**config.mk**
```make
export PLATFORM = ihp-sg13g2
export DESIGN_NAME = oven_sequencer
export DESIGN_NICKNAME = d
export VERILOG_FILES = /design/src/rtl/oven_pkg.sv /design/src/rtl/oven_key_edge.sv /design/src/rtl/oven_sequencer.sv
export SDC_FILE = /design/constraint.sdc
export NUM_CORES = 1
export LEC_CHECK = 0
export ABC_AREA = 1
export BUFFER_PORTS_ARGS = -buffer_cell sg13g2_buf_2
export CAP_MARGIN = 20
export CORE_ASPECT_RATIO = 0.6
export CORE_MARGIN = 30
export CORE_UTILIZATION = 30
export CTS_CLUSTER_DIAMETER = 120
export DETAILED_ROUTE_END_ITERATION = 10
export SYNTH_ARGS = -nofsm -noshare
export SYNTH_HDL_FRONTEND = slang
export SYNTH_SLANG_ARGS = --single-unit
```
**constraint.sdc**
```tcl
create_clock -name clk -period 2.6 [get_ports clk]
set_clock_uncertainty 0.05 [all_clocks]
set_input_delay 0 -clock clk [delete_from_list [all_inputs] [get_ports clk]]
set_output_delay 0 -clock clk [all_outputs]
set_load 0.005 [all_outputs]
```
**src/rtl/oven_pkg.sv**
```systemverilog
// ============================================================================
// oven_pkg : shared FSM encoding, step tables and step decoder
// Revision : 1.0
// ============================================================================
`default_nettype none

package oven_pkg;

  localparam logic [2:0] ST_OFF      = 3'd0;
  localparam logic [2:0] ST_SET_TEMP = 3'd1;
  localparam logic [2:0] ST_SET_TIME = 3'd2;
  localparam logic [2:0] ST_PREHEAT  = 3'd3;
  localparam logic [2:0] ST_COOK     = 3'd4;
  localparam logic [2:0] ST_DONE     = 3'd5;

  localparam int STEP_W = 9;

  localparam logic [STEP_W-1:0] TEMP_STEP [5] = '{9'd5, 9'd10, 9'd25, 9'd50, 9'd100};
  localparam logic [STEP_W-1:0] TIME_STEP [5] = '{9'd5, 9'd10, 9'd30, 9'd60, 9'd300};

  // Anything other than exactly one bit set on the selector yields a zero step.
  function automatic logic [STEP_W-1:0] step_decode(input logic [4:0] sel,
                                                    input logic       is_time);
    logic [STEP_W-1:0] step;
    step = '0;
    for (int i = 0; i < 5; i++) begin
      if (sel == (5'd1 << i)) begin
        step = is_time ? TIME_STEP[i] : TEMP_STEP[i];
      end
    end
    return step;
  endfunction

endpackage

`default_nettype wire

```
**src/rtl/oven_key_edge.sv**
```systemverilog
// ============================================================================
// oven_key_edge : active-low key press detection and confirm generation
// Revision      : 1.0
// ============================================================================
`default_nettype none

module oven_key_edge (
  input  logic clk,
  input  logic rst,
  input  logic key0,
  input  logic key1,
  output logic inc,
  output logic dec,
  output logic confirm
);

  logic key0_q;
  logic key1_q;
  logic up_fall;
  logic down_fall;
  logic both_low;
  logic both_low_q;

  always_ff @(posedge clk) begin
    if (rst) begin
      key0_q <= 1'b1;
      key1_q <= 1'b1;
    end else begin
      key0_q <= key0;
      key1_q <= key1;
    end
  end

  assign up_fall    = key1_q & ~key1;
  assign down_fall  = key0_q & ~key0;
  assign both_low   = ~key0 & ~key1;
  assign both_low_q = ~key0_q & ~key1_q;

  // A press only counts as up/down while the other key is released.
  assign inc     = up_fall & key0;
  assign dec     = down_fall & key1;
  assign confirm = both_low & ~both_low_q;

endmodule

`default_nettype wire

```
**src/rtl/oven_sequencer.sv**
```systemverilog
// ============================================================================
// oven_sequencer : oven control FSM with clamped setpoints and tick countdown
// Revision       : 1.0
// ============================================================================
`default_nettype none

module oven_sequencer
  import oven_pkg::*;
#(
  parameter int TICK_DIV     = 50000000,
  parameter int TEMP_W       = 10,
  parameter int TIME_W       = 13,
  parameter int DEFAULT_TEMP = 300,
  parameter int MIN_TEMP     = 65,
  parameter int MAX_TEMP     = 500,
  parameter int MAX_TIME     = 1800,
  parameter int HYST         = 10
) (
  input  logic              clk,
  input  logic              rst,
  input  logic              pwr,
  input  logic              key0,
  input  logic              key1,
  input  logic [5:0]        sw,
  input  logic [TEMP_W-1:0] cur_temp,
  output logic [TEMP_W-1:0] target_temp,
  output logic [TIME_W-1:0] target_time,
  output logic [TIME_W-1:0] remaining_time,
  output logic [2:0]        state,
  output logic              heat_en,
  output logic              done_alarm
);

  localparam int PRE_W = (TICK_DIV > 1) ? $clog2(TICK_DIV) : 1;

  localparam logic [PRE_W-1:0]  PRE_LAST   = PRE_W'(TICK_DIV - 1);
  localparam logic [TEMP_W-1:0] DEF_TEMP_V = TEMP_W'(DEFAULT_TEMP);
  localparam logic [TEMP_W-1:0] MIN_TEMP_V = TEMP_W'(MIN_TEMP);
  localparam logic [TEMP_W-1:0] MAX_TEMP_V = TEMP_W'(MAX_TEMP);
  localparam logic [TIME_W-1:0] MAX_TIME_V = TIME_W'(MAX_TIME);
  localparam logic [TEMP_W:0]   HYST_V     = (TEMP_W+1)'(HYST);

  logic             key_inc;
  logic             key_dec;
  logic             key_confirm;
  logic [PRE_W-1:0] prescaler;

  logic [TEMP_W:0]   temp_step;
  logic [TEMP_W:0]   temp_sum;
  logic [TEMP_W:0]   temp_diff;
  logic [TEMP_W-1:0] temp_inc;
  logic [TEMP_W-1:0] temp_dec;
  logic [TIME_W:0]   time_step;
  logic [TIME_W:0]   time_sum;
  logic [TIME_W:0]   time_diff;
  logic [TIME_W-1:0] time_inc;
  logic [TIME_W-1:0] time_dec;
  logic              temp_reached;
  logic              temp_low;
  logic              tick;

  oven_key_edge u_key_edge (
    .clk     (clk),
    .rst     (rst),
    .key0    (key0),
    .key1    (key1),
    .inc     (key_inc),
    .dec     (key_dec),
    .confirm (key_confirm)
  );

  assign temp_step = (TEMP_W+1)'(step_decode(sw[4:0], 1'b0));
  assign time_step = (TIME_W+1)'(step_decode(sw[4:0], 1'b1));

  // One extra bit lets overflow and underflow be seen before clamping.
  assign temp_sum  = {1'b0, target_temp} + temp_step;
  assign temp_diff = {1'b0, target_temp} - temp_step;
  assign time_sum  = {1'b0, target_time} + time_step;
  assign time_diff = {1'b0, target_time} - time_step;

  assign temp_inc = (temp_sum >= {1'b0, MAX_TEMP_V}) ? MAX_TEMP_V : temp_sum[TEMP_W-1:0];
  assign temp_dec = (temp_diff[TEMP_W] || (temp_diff <= {1'b0, MIN_TEMP_V}))
                    ? MIN_TEMP_V : temp_diff[TEMP_W-1:0];
  assign time_inc = (time_sum >= {1'b0, MAX_TIME_V}) ? MAX_TIME_V : time_sum[TIME_W-1:0];
  assign time_dec = (time_diff[TIME_W] || (time_diff == '0))
                    ? '0 : time_diff[TIME_W-1:0];

  assign temp_reached = (cur_temp >= target_temp);
  assign temp_low     = (({1'b0, cur_temp} + HYST_V) < {1'b0, target_temp});
  assign tick         = (prescaler == PRE_LAST);

  always_ff @(posedge clk) begin
    if (rst || !pwr) begin
      state          <= ST_OFF;
      target_temp    <= DEF_TEMP_V;
      target_time    <= '0;
      remaining_time <= '0;
      heat_en        <= 1'b0;
      done_alarm     <= 1'b0;
      prescaler      <= '0;
    end else begin
      case (state)
        ST_OFF: begin
          state       <= ST_SET_TEMP;
          target_temp <= DEF_TEMP_V;
          target_time <= '0;
        end

        ST_SET_TEMP: begin
          if (key_inc) begin
            target_temp <= temp_inc;
          end else if (key_dec) begin
            target_temp <= temp_dec;
          end
          if (key_confirm) begin
            state <= ST_SET_TIME;
          end
        end

        ST_SET_TIME: begin
          if (key_inc) begin
            target_time <= time_inc;
          end else if (key_dec) begin
            target_time <= time_dec;
          end
          if (key_confirm && (target_time != '0)) begin
            state   <= ST_PREHEAT;
            heat_en <= 1'b1;
          end
        end

        ST_PREHEAT: begin
          heat_en <= ~temp_reached;
          if (temp_reached) begin
            state          <= ST_COOK;
            remaining_time <= target_time;
            prescaler      <= '0;
          end
        end

        ST_COOK: begin
          if (sw[5]) begin
            heat_en <= 1'b0;
          end else begin
            if (temp_low) begin
              heat_en <= 1'b1;
            end else if (temp_reached) begin
              heat_en <= 1'b0;
            end

            if (tick) begin
              prescaler      <= '0;
              remaining_time <= remaining_time - 1'b1;
              if (remaining_time <= TIME_W'(1)) begin
                state      <= ST_DONE;
                heat_en    <= 1'b0;
                done_alarm <= 1'b1;
              end
            end else begin
              prescaler <= prescaler + 1'b1;
            end
          end
        end

        ST_DONE: begin
          heat_en    <= 1'b0;
          done_alarm <= 1'b1;
          if (key_confirm) begin
            state      <= ST_SET_TEMP;
            done_alarm <= 1'b0;
          end
        end

        default: begin
          state   <= ST_OFF;
          heat_en <= 1'b0;
        end
      endcase
    end
  end

endmodule

`default_nettype wire
```
== Yosys cells after proc, flatten, opt, wreduce, memory -nomap -nowiden ==
Cells that the tools add are included.
Storage, ports and cells
  bits in registers: 69
  input port bits: 21
  output and inout port bits: 41
  word-level logic and storage cells: 122
Cells by class
  add/subtract/negate cells: 7
  magnitude comparators: 6
  eq/ne operators: 20
  mux-type cells: 46
  bitwise operators: 14
  reduce and logical (&&, ||, !) cells: 20
Operators with widths (number)
  two-way mux 13 bit: 7
  two-way mux 26 bit: 3
  two-way mux 9 bit: 7
  case mux 13 bit (2 select lines): 2
  case mux 26 bit (2 select lines): 1
  two-way mux 10 bit: 4
  adder 26 x 1 -> 26 bit, second input constant: 1
  equality test 26 bit, second input constant: 1
  two-way mux 3 bit: 8
  case mux 10 bit (2 select lines): 1
  case mux 3 bit (6 select lines): 1
  adder 13 x 9 -> 14 bit: 1
  >= comparator 14 x 11 -> 1 bit, second input constant: 1
  zero test 14 bit: 1
  != test 2 bit, second input constant: 7
  subtractor 13 x 9 -> 14 bit: 1
  <= comparator 13 x 1 -> 1 bit, second input constant: 1
  nonzero test 13 bit: 1
  subtractor 13 x 1 -> 13 bit, second input constant: 1
  adder 10 x 4 -> 11 bit, second input constant: 1
  adder 10 x 9 -> 11 bit: 1
  >= comparator 11 x 9 -> 1 bit, second input constant: 1
  <= comparator 11 x 7 -> 1 bit, second input constant: 1
  less-than comparator 11 x 10 -> 1 bit: 1
  other kinds (26): 58

== Longest topological paths before layout ==
Gate-level depths: netlist of run 1.
  depth in word-level cells: 13
  depth in mapped cells: 27
  gate-level depth less buffers: 27

== Hierarchy ==
From an unflattened synthesis of run 1, not the netlist that was laid out.
Second synthesis, totals
  cells, all modules: 876
  area total of the unflattened synthesis: 10303.5 um2
By module, submodules not included
  oven_sequencer: times used 1, cells an instance 861, area an instance 10102.1 um2, seq. area each 3282.2 um2
  oven_key_edge: times used 1, cells an instance 15, area an instance 201.4 um2, seq. area each 98.0 um2

== Worst setup path before layout of run 1 ==
No wires, ideal clock.
  path type: register -> register
  start: reg remaining_time[0]
  end: reg state[1]
  library setup time: 121 ps
  data arrival time: 1692 ps
  data required time: 2429 ps
  path slack: 737 ps
  cell stages (with the launch flop): 25
  path buffers: 0
  period minus slack after synthesis: 1863 ps
  cell sequence: dfrbpq_1 nor2_1 inv_1 nor2_1 inv_1 nor2_1 inv_1 nor2_1 inv_1 nor2_1 inv_1 nor2_1 inv_1 nor2_1 inv_1 nor2_1 inv_1 nor2_1 a21oi_1 a21o_1 a221oi_1 nand2_2 inv_1 o21ai_1 nor2_1
Between the ends
  cells in the longest elaborated chain, start to end: 3
RTL lines
  start: declaration: RTL line oven_sequencer.sv:28  | output logic [TIME_W-1:0] remaining_time,
  start signal: assignment: RTL line oven_sequencer.sv:136  | remaining_time <= target_time;
  start signal: assignment: RTL line oven_sequencer.sv:153  | remaining_time <= remaining_time - 1'b1;
  <= comparator 13 x 1 -> 1 bit: RTL line oven_sequencer.sv:154  | if (remaining_time <= TIME_W'(1)) begin
  != test 2 bit (no line)
  AND reduction 7 bit (no line)
  end signal: assignment: RTL line oven_sequencer.sv:155  | state <= ST_DONE;
  end signal: assignment: RTL line oven_sequencer.sv:169  | state <= ST_SET_TEMP;
  end signal: assignment: RTL line oven_sequencer.sv:175  | state <= ST_OFF;
  end: declaration: RTL line oven_sequencer.sv:29  | output logic [2:0] state,
Every way passes these cells.
A chain may end at the register's enable or synchronous reset.

== Worst setup path in the final report of run 1 ==
  start: reg remaining_time[0]
  end: reg state[0]
The elaborated chain is that of the path after synthesis.

==> results of run 1 <==
critical path: stages (launching register included):
cell and delay, ns:
dfrbpq_1 0.21, nor2_1 0.07, inv_1 0.06, nor2_1 0.06, inv_1 0.07, nor2_1 0.06
inv_1 0.08, nor2_1 0.07, inv_1 0.08, nor2_1 0.07, inv_1 0.06, nor2_1 0.06
inv_1 0.06, nor2_1 0.06, inv_1 0.06, nor2_1 0.06, inv_1 0.08, nor2_1 0.15
a21oi_1 0.14, a21o_1 0.18, a221oi_1 0.14, nand2_2 0.13, inv_1 0.07, o21ai_1 0.06
nor2_1 0.06
report_power, final:
group          switching, W  internal (W)
clock network      0.000416      0.000933
logic              0.000568      0.000269
registers         0.0000466       0.00150
total               0.00103       0.00270
how the worst max path moves through the flow:
stage                           start       endpoint  slack, ns  depth (start not counted)
detailed placement     target_temp[1]  prescaler[21]       0.14                         20
global route           target_temp[1]  prescaler[15]      0.002                         19
floorplan           remaining_time[0]       state[1]       0.74                         24
global placement       target_temp[1]  prescaler[21]       0.16                         20
CTS                    target_temp[1]  prescaler[21]        0.1                         20
finish              remaining_time[0]       state[0]       0.24                         24
cells by family after synthesis:
kind of cell | Yosys count | share of synthesized area, %
compound gates | 142 | 13.4
xor+xnor | 30 | 4.31
buf+inv | 162 | 9.84
flops | 69 | 33.4
other cells | 1 | 0.0718
simple gates | 479 | 38.9
area by class of cell:
| type | count | area share [%] |
|---|---|---|
| Multi-Input combinational cell | 651 | 47.5 |
| Sequential cell | 69 | 28.0 |
| Timing Repair Buffer | 100 | 7.52 |
| Inverter | 136 | 6.23 |
| Clock buffer | 17 | 6.20 |
| Tie cell | 69 | 4.14 |
| Clock inverter | 11 | 0.495 |
synth_stat cells, drive strengths merged:
master  instances  share of area, %
nand3          54               4.8
tiehi           1             0.072
nor3           44               3.9
nand2         202                16
dfrbpq         69                33
a21oi          72               6.7
xnor2          25               3.6
a221oi          4              0.57
xor2            5              0.72
nor4            8              0.86
inv           136               7.4
buf            26               2.4
nand4          14               1.5
nand2b         13               1.2
and3            1              0.13
nor2          130               9.7
a22oi           9              0.97
and2            1             0.090
o21ai          55               4.9
nor2b          11               1.0
a21o            2              0.25
nand3b          1              0.13
registers in the layout (all words and copies together) (netlist names):
name               cells
prescaler             26
remaining_time        13
target_time           13
target_temp           10
state                  3
done_alarm             1
heat_en                1
u_key_edge.key0_q      1
u_key_edge.key1_q      1
per-layer routing:
metal / vias to the layer above / GRT usage, %
Metal5: - / 0.0395
Metal4: 6 / 0.0632
Metal3: 113 / 10.8
Metal2: 2704 / 11.3
Metal1: 3148 / -
per-stage QoR:
step	hold WS (ns)	setup slack, ns	total power, W	cell area [sq um]
6_report	0.131	0.241	0.00373	12100
5_1_grt	0.193	0.00163	0.00390	12100
4_1_cts	0.130	0.0969	0.00374	12100
3_5_place_dp	0.142	0.136	0.00236	11100
3_3_place_gp	0.138	0.159	0.00236	11100
2_1_floorplan	0.0468	0.737	0.00211	10600
repair_timing:
action,CTS,global route
hold buffers,8,0
hold endpoints to repair,5,0
resized for setup,0,2
setup endpoints to repair,0,24
==> impl_results.md, run 1 <==
* Crit Path Class: register to register
* Worst Hold Endpoint: heat_en
* TritonCTS Buffers at 17
* Drt first pass iters at 4
* Fin crit share at 90.7%
* Multi-input gate area at 0.00574 sq mm
* Fraction of layout cells with a size suffix above 1 at 12.3%
* Highest routed layer: Metal5
* Die footprint at 0.0601 sq mm
* Final-report hold violation count at 0
* Metal4 WL at 440 um
* Yosys reg bits at 69
* Synth unique cells at 31
* Final #Nets at 1,065
* Top Ports at 62
* Dpl cells at 1,017
* Synth Instances at 883
* Final Util at 36.5%
* Vias in the first global route at 6,290
* Grt ovf at 0
* Clk pin slew, worst setup/hold paths at 0.03 ns
* Reg-to-reg slack, setup at 0.24 ns
* Leak pwr at 1360 nW
* Register-to-Register Path Depth at 24
* Hold Path Class: primary input to register
* Crit. End Element: register
* Area grow syn2layout at 19.6%
* RePlAce Congestion at 0.495
* Reg-to-Reg Start: remaining_time[0]
* RSZ-0062 raised after global routing: no
* Max-fanout violation count at 1
* Layout fillers at 2,209
* Initial antenna violation count at 0
* Final std cells w/o fill at 1,053
* RR Endpoint: state[0]
* CTS tree: done
* Die width at 297 um
* FF+latch area at 0.00338 sq mm
* Antenna diodes at 0
* Sequential-to-total area share from yosys stat at 33.4%
* DR vias at 5,971
* Tmin final at 2.36 ns
* Avg Synthesized Cell Area at 11.4 sq um
* I/O Buffers at 61
* Commonest non-fill, non-tap cell in the layout: nand2_1
* Most frequent cells in the layout: nand2_1 (173), inv_1 (142), nor2_1 (120), dfrbpq_1 (69), tiehi (69)
* All-layer global routing usage at 5.54%
* Drt wl/cell at 23.9 um
* DR iter-0 viols at 317
* Skew-Pair Late Insertion Delay at 0.30 ns
* First-pass GRT wire length at 39,400 um
* Initial Utilization at 30.5%
* Max-cap violations at 0
* Final WL at 25,100 um
* Setup Total Neg Slack at 0 ns
* Pwr/cell area at 309 mW/mm^2
* Startpoint types: register
* Antenna viol nets, final at 0
* Longest Clk Path Bufs at 2
* CTS H-tree lvls at 4
* Core area at 0.0331 sq mm
* Worst Path Required at 2.72 ns
* Rel. slew slack at 86.1%
* Worst slew pin tran at 0.349 ns
* Status: complete, but fails checks
* Num tapcells at 0
* WHS Path Cells at 6
* Crit path arrival time at 2.48 ns
* Failing checks: fanout limit
* Post-CTS Setup Bufs at 0
* CP Max Fanout at 5
* Metal2 wire length at 11,100 um
* WL Metal3 at 13,500 um
* DR vias/cell at 5.67
* Slew Limit Fails at 0
* Max VDD drop at 5.67 mV
* Largest net degree at the start of global routing at 17
* HPWL after DPL at 20,700 um
* Remaining DRCs at 0
* Finish-stage setup viols at 0
* Synth warn at 1
* Rows at 37
* Clock Sinks at 69
* Hold Path Origin: cur_temp[9]
* Height of the die at 202 um
* Post-Syn Area at 0.0101 sq mm
* Clk Tree Root Cell: buf_8
* FMAX at 424 MHz
Note: power is estimated with default switching activity, not from simulation.
==> run 2: changes to the inputs <==
--- a/config.mk
+++ b/config.mk
@@ -11,6 +11,7 @@
 export CORE_ASPECT_RATIO = 0.6
 export CORE_MARGIN = 30
 export CORE_UTILIZATION = 30
+export CTS_BUF_LIST = sg13g2_buf_8
 export CTS_CLUSTER_DIAMETER = 120
 export DETAILED_ROUTE_END_ITERATION = 10
 export SYNTH_ARGS = -nofsm -noshare
==> impl_results.md, run 2 (synthesis results as in run 1) <==
* Status: complete, but fails checks
* Failing checks: fanout limit
* Part of the power in the clock network at 25.8%
* Clk pin slew, worst setup/hold paths at 0.03 ns
* Commonest non-fill, non-tap cell in the layout: nand2_1
* TritonCTS Buffers at 17
* Clock Sinks at 69
* CP Max Fanout at 5
* Reg-to-reg slack, setup at 0.26 ns
* Startpoint types: register
* Max VDD drop at 3.90 mV
* RSZ-0062 raised after global routing: no
* Top Ports at 62
* Skew-Pair Late Insertion Delay at 0.23 ns
* Longest Clk Path Bufs at 2
* Initial antenna violation count at 0
* Worst Path Required at 2.65 ns
* Rows at 37
* Final #Nets at 1,062
* Rel. slew slack at 85.7%
* Worst slew pin tran at 0.360 ns
* Worst Hold Endpoint: prescaler[0]
* FF+latch area at 0.00338 sq mm
* Clk Tree Root Cell: buf_8
* I/O Buffers at 61
* Leak pwr at 1360 nW
* FMAX at 428 MHz
* Number of flip-flops in the largest register at 26
* Max-cap violations at 0
* Height of the die at 202 um
* Sequential share of power at 48.3%
* Crit path arrival time at 2.39 ns
* Slew Limit Fails at 0
* WHS Path Cells at 4
* Hold Path Origin: rst
* Largest net degree at the start of global routing at 17
* Final-report hold violation count at 0
* Most frequent cells in the layout: nand2_1 (173), inv_1 (142), nor2_1 (120), dfrbpq_1 (69), tiehi (69)
* HPWL after DPL at 20,700 um
* Crit. End Element: register
* Core area at 0.0331 sq mm
* Fin crit share at 89.9%
* Drt first pass iters at 5
* Final std cells w/o fill at 1,050
* Setup Total Neg Slack at 0 ns
* Layout fillers at 2,259
* Grt ovf at 0
* Antenna diodes at 0
* Reg-to-Reg Start: remaining_time[0]
* Num tapcells at 0
* Pwr/cell area at 274 mW/mm^2
* Crit Path Class: register to register
* Area grow syn2layout at 15.6%
* Dpl cells at 1,017
* Finish-stage setup viols at 0
* NetSw at 0.000945 W
* Register-to-Register Path Depth at 24
* Internal at 0.00225 W
* First-pass GRT wire length at 38,800 um
* Vias in the first global route at 6,246
* Reg with most FFs: prescaler
* Antenna viol nets, final at 0
* DR iter-0 viols at 294
* Hold Path Class: primary input to register
* DR vias/cell at 5.68
* RR Endpoint: state[0]
* Fraction of layout cells with a size suffix above 1 at 12.3%
* Initial Utilization at 30.5%
* All-layer global routing usage at 5.45%
* Switching share of power at 29.5%
* Remaining DRCs at 0
* Combinational power share at 25.9%
* Largest registers: prescaler: 26 flops, remaining_time: 13 flops, target_time: 13 flops
* Multi-input gate area at 0.00574 sq mm
* Die footprint at 0.0601 sq mm
* Final WL at 24,900 um
* CTS H-tree lvls at 4
* Drt wl/cell at 23.7 um
* Die width at 297 um
* RePlAce Congestion at 0.495
* Tmin final at 2.34 ns
* Max-fanout violation count at 1
* CTS tree: done
* DR vias at 5,960
[run 2: stage by stage]
stage | utilization (%) | instance area, sq um | worst slack, ns | total power (W) | hold WS, ns
global route | 35.3 | 11700 | 0.000174 | 0.00336 | 0.0192
floorplan | - | 10600 | 0.737 | 0.00211 | 0.0468
detailed placement | 33.7 | 11100 | 0.136 | 0.00236 | 0.142
global placement | 33.7 | 11100 | 0.159 | 0.00236 | 0.138
CTS | 35.3 | 11700 | 0.125 | 0.00321 | 0.00134
finish | 35.3 | 11700 | 0.264 | 0.00320 | 0.0199
[run 2: metal layers]
layer	routed length [um]	up-vias	track usage (%)	share of wire (%)
Metal3	13400	118	10.8	54
Metal5	108	-	0.0395	0.43
Metal1	-	3139	-	-
Metal4	538	8	0.0632	2.2
Metal2	10800	2695	10.9	44
[run 2: final cells by class]
class	count	area share, %
inverters	136	6.44
repair buffers	97	7.36
tie cells	69	4.28
clock inverters	11	0.512
clock buffers	17	3.43
flip-flops and latches	69	28.9
multi-input cells	651	49.1
[run 2: worst max-delay path by stage]
stage	end	from	slack, ns
6_report	state[0]	remaining_time[0]	0.26
5_1_grt	prescaler[15]	target_temp[1]	0.0002
4_1_cts	prescaler[21]	target_temp[1]	0.12
3_5_place_dp	prescaler[21]	target_temp[1]	0.14
3_3_place_gp	prescaler[21]	target_temp[1]	0.16
2_1_floorplan	state[1]	remaining_time[0]	0.74
[run 2: repair_timing]
item,in CTS,in global routing
setup buffers,0,0
hold buffers,5,0
resized for setup,0,2
hold endpoints to repair,4,0
setup endpoints to repair,0,22
[run 2: power groups by stage]
| stage | Combinational [W] | Sequential, W | Clock [W] |
|---|---|---|---|
| 2_1_floorplan | 0.000572 | 0.00154 | 0 |
| 3_3_place_gp | 0.000802 | 0.00156 | 0 |
| 3_5_place_dp | 0.000804 | 0.00156 | 0 |
| 4_1_cts | 0.000814 | 0.00154 | 0.000850 |
| 5_1_grt | 0.000922 | 0.00155 | 0.000892 |
| 6_report | 0.000829 | 0.00154 | 0.000826 |
[run 2: worst max-delay path: stages (launching register included)]
cell and delay (ns):
dfrbpq_1 0.21, nor2_1 0.07, inv_1 0.06, nor2_1 0.06
inv_1 0.06, nor2_1 0.06, inv_1 0.08, nor2_1 0.07
inv_1 0.07, nor2_1 0.06, inv_1 0.06, nor2_1 0.06
inv_1 0.06, nor2_1 0.06, inv_1 0.06, nor2_1 0.06
inv_1 0.08, nor2_1 0.14, a21oi_1 0.14, a21o_1 0.18
a221oi_1 0.14, nand2_2 0.13, inv_1 0.07, o21ai_1 0.06
nor2_1 0.06
